**config.mk**
```make
export PLATFORM = ihp-sg13g2
export DESIGN_NAME = store_trace_fifo
export DESIGN_NICKNAME = d
export VERILOG_FILES = /design/src/rtl/store_trace_fifo.sv
export SDC_FILE = /design/constraint.sdc
export NUM_CORES = 1
export LEC_CHECK = 0
export BUFFER_PORTS_ARGS = -buffer_cell sg13g2_buf_2
export CAP_MARGIN = 20
export CORE_UTILIZATION = 49
export DETAILED_ROUTE_END_ITERATION = 8
export PLACE_DENSITY = 0.78
export SYNTH_ARGS = -nofsm -noshare
export SYNTH_HDL_FRONTEND = slang
export SYNTH_SLANG_ARGS = --single-unit
```
**constraint.sdc**
```tcl
create_clock -name clk -period 2.3 [get_ports clk]
set_clock_uncertainty 0.05 [all_clocks]
set_input_delay 0.23 -clock clk [delete_from_list [all_inputs] [get_ports clk]]
set_output_delay 0.23 -clock clk [all_outputs]
set_load 0.02 [all_outputs]
```
**src/rtl/store_trace_fifo.sv**
```systemverilog
// Store-trace buffer: queues CPU stores and presents them one at a time,
// each held on the display outputs for HOLD_CYCLES clocks.
module store_trace_fifo #(
  parameter int DATA_WIDTH  = 32,
  parameter int ADDR_W      = 10,
  parameter int DEPTH       = 8,
  parameter int HOLD_CYCLES = 50_000_000,
  localparam int PTR_W      = $clog2(DEPTH)
) (
  input  logic                  clk,
  input  logic                  reset,
  input  logic                  mem_write,
  input  logic [DATA_WIDTH-1:0] data_addr,
  input  logic [DATA_WIDTH-1:0] write_data,
  input  logic                  freeze,
  output logic                  disp_valid,
  output logic [ADDR_W-1:0]     disp_addr,
  output logic [DATA_WIDTH-1:0] disp_data,
  output logic [PTR_W:0]        fill_level,
  output logic                  overflow,
  output logic [7:0]            drop_count
);

  localparam int TW = $clog2(HOLD_CYCLES + 1);
  localparam int EW = ADDR_W + DATA_WIDTH;

  typedef enum logic [1:0] {
    S_IDLE = 2'd0,
    S_HOLD = 2'd1,
    S_SHOW = 2'd2
  } state_e;

  state_e                  state_q, state_d;
  logic [TW-1:0]           timer_q, timer_d;
  logic [EW-1:0]           mem_q [DEPTH];
  logic [PTR_W-1:0]        wr_ptr_q, rd_ptr_q;
  logic [PTR_W:0]          count_q, count_d;
  logic                    disp_valid_q, disp_valid_d;
  logic [ADDR_W-1:0]       disp_addr_q, disp_addr_d;
  logic [DATA_WIDTH-1:0]   disp_data_q, disp_data_d;
  logic                    overflow_q;
  logic [7:0]              drop_count_q;

  logic                    pop_s, full_s, drop_s, wr_en_s, pop_slot_s;
  logic [EW-1:0]           head_s;
  logic                    unused_addr_s;

  assign unused_addr_s = ^data_addr[DATA_WIDTH-1:ADDR_W];
  assign head_s        = mem_q[rd_ptr_q];

  // Pop/push qualification; the registered count decides emptiness, so a push never bypasses.
  always_comb begin
    pop_slot_s = 1'b0;
    case (state_q)
      S_IDLE:  pop_slot_s = 1'b1;
      S_SHOW:  pop_slot_s = 1'b1;
      S_HOLD:  pop_slot_s = (timer_q == {TW{1'b0}});
      default: pop_slot_s = 1'b0;
    endcase
    pop_s   = pop_slot_s && (count_q != {(PTR_W+1){1'b0}}) && !freeze;
    full_s  = (count_q == (PTR_W+1)'(DEPTH));
    drop_s  = mem_write && full_s && !pop_s;
    wr_en_s = mem_write && !drop_s;
    case ({wr_en_s, pop_s})
      2'b10:   count_d = count_q + {{PTR_W{1'b0}}, 1'b1};
      2'b01:   count_d = count_q - {{PTR_W{1'b0}}, 1'b1};
      default: count_d = count_q;
    endcase
  end

  // Next state and hold timer.
  always_comb begin
    state_d = state_q;
    timer_d = timer_q;
    if (pop_s) begin
      state_d = S_HOLD;
      timer_d = TW'(HOLD_CYCLES - 1);
    end else if (freeze) begin
      state_d = state_q;
      timer_d = timer_q;
    end else begin
      case (state_q)
        S_HOLD: begin
          if (timer_q == {TW{1'b0}}) begin
            state_d = S_SHOW;
          end else begin
            timer_d = timer_q - {{(TW-1){1'b0}}, 1'b1};
          end
        end
        default: state_d = state_q;
      endcase
    end
  end

  // Display registers load the FIFO head on every pop.
  always_comb begin
    if (pop_s) begin
      disp_valid_d = 1'b1;
      disp_addr_d  = head_s[EW-1:DATA_WIDTH];
      disp_data_d  = head_s[DATA_WIDTH-1:0];
    end else begin
      disp_valid_d = disp_valid_q;
      disp_addr_d  = disp_addr_q;
      disp_data_d  = disp_data_q;
    end
  end

  always_ff @(posedge clk) begin
    if (!reset) begin
      state_q      <= S_IDLE;
      timer_q      <= {TW{1'b0}};
      wr_ptr_q     <= {PTR_W{1'b0}};
      rd_ptr_q     <= {PTR_W{1'b0}};
      count_q      <= {(PTR_W+1){1'b0}};
      disp_valid_q <= 1'b0;
      disp_addr_q  <= {ADDR_W{1'b0}};
      disp_data_q  <= {DATA_WIDTH{1'b0}};
      overflow_q   <= 1'b0;
      drop_count_q <= 8'd0;
    end else begin
      state_q      <= state_d;
      timer_q      <= timer_d;
      count_q      <= count_d;
      disp_valid_q <= disp_valid_d;
      disp_addr_q  <= disp_addr_d;
      disp_data_q  <= disp_data_d;
      wr_ptr_q     <= wr_en_s ? wr_ptr_q + {{(PTR_W-1){1'b0}}, 1'b1} : wr_ptr_q;
      rd_ptr_q     <= pop_s ? rd_ptr_q + {{(PTR_W-1){1'b0}}, 1'b1} : rd_ptr_q;
      overflow_q   <= overflow_q | drop_s;
      drop_count_q <= (drop_s && (drop_count_q != 8'hFF)) ? drop_count_q + 8'd1 : drop_count_q;
    end
  end

  // Entry storage; cleared on reset so stale stores never reappear.
  always_ff @(posedge clk) begin
    if (!reset) begin
      for (int i = 0; i < DEPTH; i++) begin
        mem_q[i] <= {EW{1'b0}};
      end
    end else if (wr_en_s) begin
      mem_q[wr_ptr_q] <= {data_addr[ADDR_W-1:0], write_data};
    end else begin
      mem_q[wr_ptr_q] <= mem_q[wr_ptr_q];
    end
  end

  assign disp_valid = disp_valid_q;
  assign disp_addr  = disp_addr_q;
  assign disp_data  = disp_data_q;
  assign fill_level = count_q;
  assign overflow   = overflow_q;
  assign drop_count = drop_count_q;

endmodule

```
==> results of run 1 <==
==> worst max-delay path: cells and delay by family (launching register included) <==
family                 cells  cell delay, ns
and+or+nand+nor            4            0.89
DFF                        1            0.19
buffers and inverters      3            0.56
AOI/OAI and AO/OA          1            0.13
muxes                      1            0.20
==> registers in the layout, summed over array words and instances, names as in the netlist <==
name	count
overflow	1
disp_valid	1
mem_q	336
disp_addr	10
timer_q	26
rd_ptr_q	3
state_q	2
disp_data	32
wr_ptr_q	3
drop_count	8
fill_level	4
==> power breakdown <==
part | internal [W] | switching (W)
sequential | 0.0105 | 0.000179
clock | 0.00417 | 0.00216
combinational | 0.00195 | 0.00148
==> layout by cell type, fill, tap and decap left out, types with 20 or more instances in the layout <==
| cell | n |
|---|---|
| nor2_1 | 30 |
| buf_2 | 145 |
| mux4_1 | 84 |
| mux2_1 | 381 |
| o21ai_1 | 25 |
| buf_16 | 66 |
| dfrbpq_1 | 426 |
| a21oi_1 | 78 |
| xnor2_1 | 20 |
| and2_1 | 342 |
| nand2_1 | 97 |
| nor3_1 | 22 |
| tiehi | 426 |
| buf_1 | 145 |
==> path summary, 6_finish.rpt <==
path | startpoint | end | slack, ns | cells past startpoint
hold reg to reg | disp_data[6] | disp_data[6] | 0.24 | 2
setup / recovery | timer_q[0] | mem_q[3][7] | 0.17 | 9
setup reg to reg | timer_q[0] | mem_q[3][7] | 0.17 | 9
hold / removal | reset | mem_q[3][1] | 0.16 | 2
==> per-stage QoR <==
stage | worst slack [ns] | util, % | instance area [um^2] | hold slack [ns] | power [W]
final | 0.171 | 56.7 | 46000 | 0.160 | 0.0205
after global routing | 0.0223 | 56.7 | 46000 | 0.129 | 0.0211
after CTS | 0.0761 | 56.6 | 45900 | 0.124 | 0.0205
after detailed placement | 0.0929 | 52.9 | 42900 | 0.236 | 0.0142
after global placement | 0.140 | 52.9 | 42900 | 0.225 | 0.0141
after floorplan | 0.649 | - | 43300 | 0.212 | 0.0138
==> timing repair <==
action | 4_1_cts | 5_1_grt
endpoints found under the setup margin | 0 | 61
endpoints found under the hold margin | 0 | 0
hold buffers | 0 | 0
setup buffers | 0 | 6
resized for setup | 0 | 2
==> cells by family after synthesis <==
group / share of synthesized area [%]
AND/OR/NAND/NOR: 12.4
AO/OA/AOI/OAI: 2.48
other: 0.0180
multiplexers: 25.1
buffers and inverters: 7.33
flip-flops: 51.8
XOR/XNOR: 0.793
==> metal layers <==
metal   track usage (%)  routed length [um]  up-vias
Metal5                0                   0        -
Metal4                0                1010        0
Metal3             13.8               29700      153
Metal2             21.3               37100     6272
Metal1                -                   -     7340
==> Yosys cell counts (4+ instances only) <==
master / n
or4_1: 4
nor4_1: 12
or2_1: 7
buf_1: 137
nor2_1: 30
nand2_1: 97
nand4_1: 4
and2_1: 342
mux4_1: 84
dfrbpq_1: 426
a21oi_1: 78
mux2_1: 381
inv_1: 12
nand2b_1: 7
buf_16: 28
or3_1: 4
nor2b_1: 4
and4_1: 5
nor3_1: 22
nor4_2: 4
o21ai_1: 25
nand3_1: 7
buf_8: 10
buf_2: 12
buf_4: 19
xnor2_1: 20
==> cell type report <==
type	instances	area [um^2]	area share, %
sequential	426	20900	45.4
multi-input combinational	1152	16400	35.8
tie	426	3090	6.73
clock buffer	66	2990	6.51
timing repair buffer	299	2500	5.44
inverter	12	65.3	0.142
==> impl_metrics.csv, run 1 <==
group,metric,value,unit
outcome,outcome,"complete, no violations",
power_and_ir_drop,vdd_drop_max,8040,uV
critical_path,criticalPathCategory,"reg2reg",
grt,overflow,0,
cts,htree_levels,3,
logic_synthesis,synthCells,1797,
timing,fmaxAchievable,470,MHz
floorplan,taps,0,
place,io_buffers,101,
logic_synthesis,synth.largest_area_cell,"dfrbpq_1",
layout,diodes,0,
logic_synthesis,avgSynthCellArea,22.4,um^2
critical_path,cp.arrival,2.24,ns
place,place_hpwl,50100,um
floorplan,die_h,322,um
floorplan,row_count,75,
logic_synthesis,synth_area_leaders,"dfrbpq_1 52%, mux2_1 17%, mux4_1 7.9%",
logic_synthesis,synth_top_area_share,51.8,%
timing,timing.final.crit_share,92.6,%
floorplan,io_pins,124,
critical_path,start_kind,"register",
timing,finalSetupTns,0,ns
logic_synthesis,synth_cell_types,34,
layout,instances_no_fill,2381,
logic_synthesis,synthFlopType,"dfrbpq_1",
critical_path,end_kind,"register",
layout,fillers,4056,
drt,vias_per_cell,5.78,
drt,routedWlPerCell,28.5,um
place,globalplace.congestion,0.469,
grt,grt_max_degree,9,
logic_synthesis,syn-cell-area,40300,um^2
drt,via_count,13765,
drt,drc,0,
cts,cts_tree,"built",
critical_path,critical_path.slowest_cell,"or4_1",
timing,slew_viol_final,0,
timing,drv_fanout,0,
layout,drive_gt1_share,9.49,%
cts,clock_latency,0.28,ns
layout,nets,2448,
drt,ant_nets,0,
layout,area_growth,14.1,%
drt,dr.pass1.iters,4,
grt,first_global_vias,15154,
floorplan,start_util,49.6,%
place,dp.cells,2309,
cts,cts_made_buffers,63,
drt,finalWirelength,67900,um
critical_path,worst-path-max-fanout,8,
logic_synthesis,synth_seq_area_share,51.8,%
critical_path,cp_slowest_stage_delay,0.30,ns
grt,grt_usage,8.61,%
grt,grt_pass1_wl,107000,um
cts,cts_buffer_depth,3,
cts,clock-sinks,426,
grt,antenna_found_initial,0,
cts,cts-root-buf,"buf_16",
timing,hold_viol,0,
drt,first_iter_violations,646,
critical_path,worst-endpoint-required,2.42,ns
worst_hold_path,min_path_type,"in2reg",
floorplan,coreArea,81100,um^2
logic_synthesis,ys_ff_latch,426,
floorplan,die_area,103000,um^2
timing,max_slew_margin,80.3,%
timing,rsz0062_at_grt,"no",
timing,period_needed,2.13,ns
timing,worst_pin_slew,0.494,ns
power_and_ir_drop,leakagePower,2490,nW
floorplan,die_w,322,um
critical_path,path_cells,"or4_1, or3_1, nor4_2, buf_1, o21ai_1, buf_4, buf_1, mux2_1, and2_1",
critical_path,crit_top_cell,"buf_1",
power_and_ir_drop,cellPowerDensity,445,nW/um^2
logic_synthesis,ys_warn_count,1,
timing,setup_viol_count_final,0,
cts,clkSlewWorstSetupHoldPaths,0.03,ns
flow_run,cap_violations,0,
No activity file was read; power rests on OpenSTA's default activity.
==> run 2, diff against run 1 <==
--- a/config.mk
+++ b/config.mk
@@ -7,5 +7,5 @@
 export LEC_CHECK = 0
 export BUFFER_PORTS_ARGS = -buffer_cell sg13g2_buf_2
-export CAP_MARGIN = 20
+export CORE_MARGIN = 20
 export CORE_UTILIZATION = 49
 export DETAILED_ROUTE_END_ITERATION = 8
==> constraint.sdc (replaced) <==
create_clock -name clk -period 2.3 [get_ports clk]
set_clock_uncertainty 0.05 [all_clocks]
set_input_delay 0.46 -clock clk [delete_from_list [all_inputs] [get_ports clk]]
set_output_delay 0.46 -clock clk [all_outputs]
set_load 0.02 [all_outputs]
==> impl_metrics.csv, run 2 (synthesis results as in run 1) <==
group,metric,value,unit
power_and_ir_drop,power_frac_clock,30.8,%
drt,metal3_length,29000,um
grt,grt_max_degree,9,
place,globalplace.congestion,0.485,
cts,clock_latency,0.29,ns
critical_path,cp_slowest_stage_delay,0.32,ns
power_and_ir_drop,seqPwrFrac,52.3,%
critical_path,start_kind,"register",
place,dp.cells,2325,
layout,drive_gt1_share,9.70,%
power_and_ir_drop,p_switching,0.00383,W
cts,clkSlewWorstSetupHoldPaths,0.02,ns
critical_path,r2r-start,"timer_q[0]",
critical_path,end_kind,"register",
cts,clock-sinks,426,
floorplan,start_util,49.6,%
cts,cts-root-buf,"buf_16",
place,io_buffers,101,
power_and_ir_drop,leakagePower,2490,nW
worst_hold_path,hold-path-endpoint,"disp_valid",
timing,setup_viol_count_final,0,
cts,cts_tree,"built",
drt,routedWlPerCell,28.6,um
timing,worst_pin_slew,0.407,ns
layout,largest_register,"mem_q",
place,place_hpwl,50900,um
power_and_ir_drop,switching_share,18.7,%
grt,grt_pass1_wl,106000,um
timing,hold_viol,0,
floorplan,die_area,107000,um^2
timing,slew_viol_final,0,
layout,largest_reg_flops,336,
cts,postCtsHoldBufs,0,
drt,metal2_length,38300,um
timing,timing.final.crit_share,93.3,%
floorplan,coreArea,81100,um^2
drt,drc,0,
cts,cts_resized,0,
drt,ant_nets,0,
timing,finalSetupTns,0,ns
worst_hold_path,worstHoldStart,"disp_valid",
timing,period_needed,2.15,ns
floorplan,row_count,75,
cts,htree_levels,3,
power_and_ir_drop,p_int,0.0167,W
layout,instances_no_fill,2391,
drt,finalWirelength,68500,um
layout,area_growth,14.5,%
critical_path,r2r-end,"mem_q[2][14]",
timing,drv_fanout,0,
drt,dr.pass1.iters,4,
timing,max_slew_margin,83.8,%
cts,cts_made_buffers,63,
floorplan,io_pins,124,
grt,grt_usage,8.29,%
drt,metal4_length,1160,um
critical_path,cp_top_family,"simple AND/OR/NAND/NOR gates",
power_and_ir_drop,p_comb_share,16.9,%
critical_path,critPathBufInv,3,
floorplan,taps,0,
timing,rsz0062_at_grt,"no",
outcome,outcome,"complete, no violations",
critical_path,critical_path.slowest_cell,"nor4_2",
cts,cts_buffer_depth,3,
timing,fmaxAchievable,466,MHz
critical_path,worst-endpoint-required,2.41,ns
layout,regArea,20900,um^2
critical_path,worst-path-max-fanout,6,
grt,overflow,0,
critical_path,ff2ff_setup_slack,0.15,ns
grt,first_global_vias,14783,
flow_run,cap_violations,0,
worst_hold_path,worstHoldPathCells,2,
layout,fillers,4061,
drt,vias_per_cell,5.72,
critical_path,worstRegToRegCells,9,
floorplan,die_w,327,um
grt,antenna_found_initial,0,
drt,via_count,13687,
worst_hold_path,min_path_type,"reg2reg",
layout,multi_input_area,16400,um^2
layout,layout_common_cells,"426 x dfrbpq_1, 426 x tiehi, 381 x mux2_1",
drt,first_iter_violations,668,
floorplan,die_h,327,um
critical_path,crit_top_cell,"buf_2",
cts,cts_setup_buffers,0,
critical_path,path_cells,"or4_1, or3_1, nor4_2, buf_1, o21ai_1, buf_2, buf_2, mux2_1, and2_1",
critical_path,criticalPathCategory,"reg2reg",
power_and_ir_drop,cellPowerDensity,445,nW/um^2
critical_path,cp.arrival,2.26,ns
layout,diodes,0,
layout,nets,2458,
layout,finalCoreUtilization,56.8,%
power_and_ir_drop,vdd_drop_max,5690,uV
-- run 2: changes by cell type in the layout (fill, tap and decap cells not counted), sizes merged --
cell  before  now
buf      365  375
-- run 2: layout make-up --
class	count	share of cell area (%)
multi-input cells	1152	35.6
inverters	12	0.142
flip-flops and latches	426	45.3
repair buffers	309	5.74
tie cells	426	6.71
clock buffers	66	6.49
-- run 2: power groups by stage --
| stage | Combinational (W) | Clock [W] | Sequential [W] |
|---|---|---|---|
| floorplan | 0.00306 | 0 | 0.0107 |
| global placement | 0.00341 | 0 | 0.0108 |
| detailed placement | 0.00346 | 0 | 0.0108 |
| CTS | 0.00347 | 0.00638 | 0.0107 |
| global route | 0.00370 | 0.00664 | 0.0108 |
| finish | 0.00347 | 0.00633 | 0.0107 |
-- run 2: worst register-to-register path: cells and delay by family, from the launching register on --
kind | cells | stage delay [ns]
AND/OR/NAND/NOR | 4 | 0.95
buffers and inverters | 3 | 0.54
flip-flops | 1 | 0.19
multiplexers | 1 | 0.18
AO/OA/AOI/OAI | 1 | 0.12
-- run 2: how the worst max path moves through the flow --
stage,from,to,depth (start not counted)
finish,timer_q[0],mem_q[2][14],9
global route,timer_q[0],mem_q[3][27],9
CTS,timer_q[1],mem_q[1][28],9
detailed placement,freeze,mem_q[6][8],8
global placement,freeze,mem_q[1][28],10
floorplan,timer_q[0],mem_q[2][10],11
-- run 2: layer usage --
metal,GRT usage (%),up-vias,share of wire (%)
Metal2,21.2,6176,56
Metal1,-,7356,-
Metal5,0,-,0.020
Metal3,12.7,153,42
Metal4,0.0955,2,1.7
-- run 2: per-stage QoR --
| step | area (um^2) | setup WS, ns | total power (W) | hold slack (ns) |
|---|---|---|---|---|
| CTS | 46100 | 0.147 | 0.0206 | 0.242 |
| global route | 46100 | 0.0256 | 0.0211 | 0.260 |
| finish | 46100 | 0.154 | 0.0205 | 0.238 |
| floorplan | 43300 | 0.649 | 0.0138 | 0.212 |
| detailed placement | 43100 | 0.122 | 0.0143 | 0.235 |
| global placement | 43100 | 0.135 | 0.0142 | 0.233 |
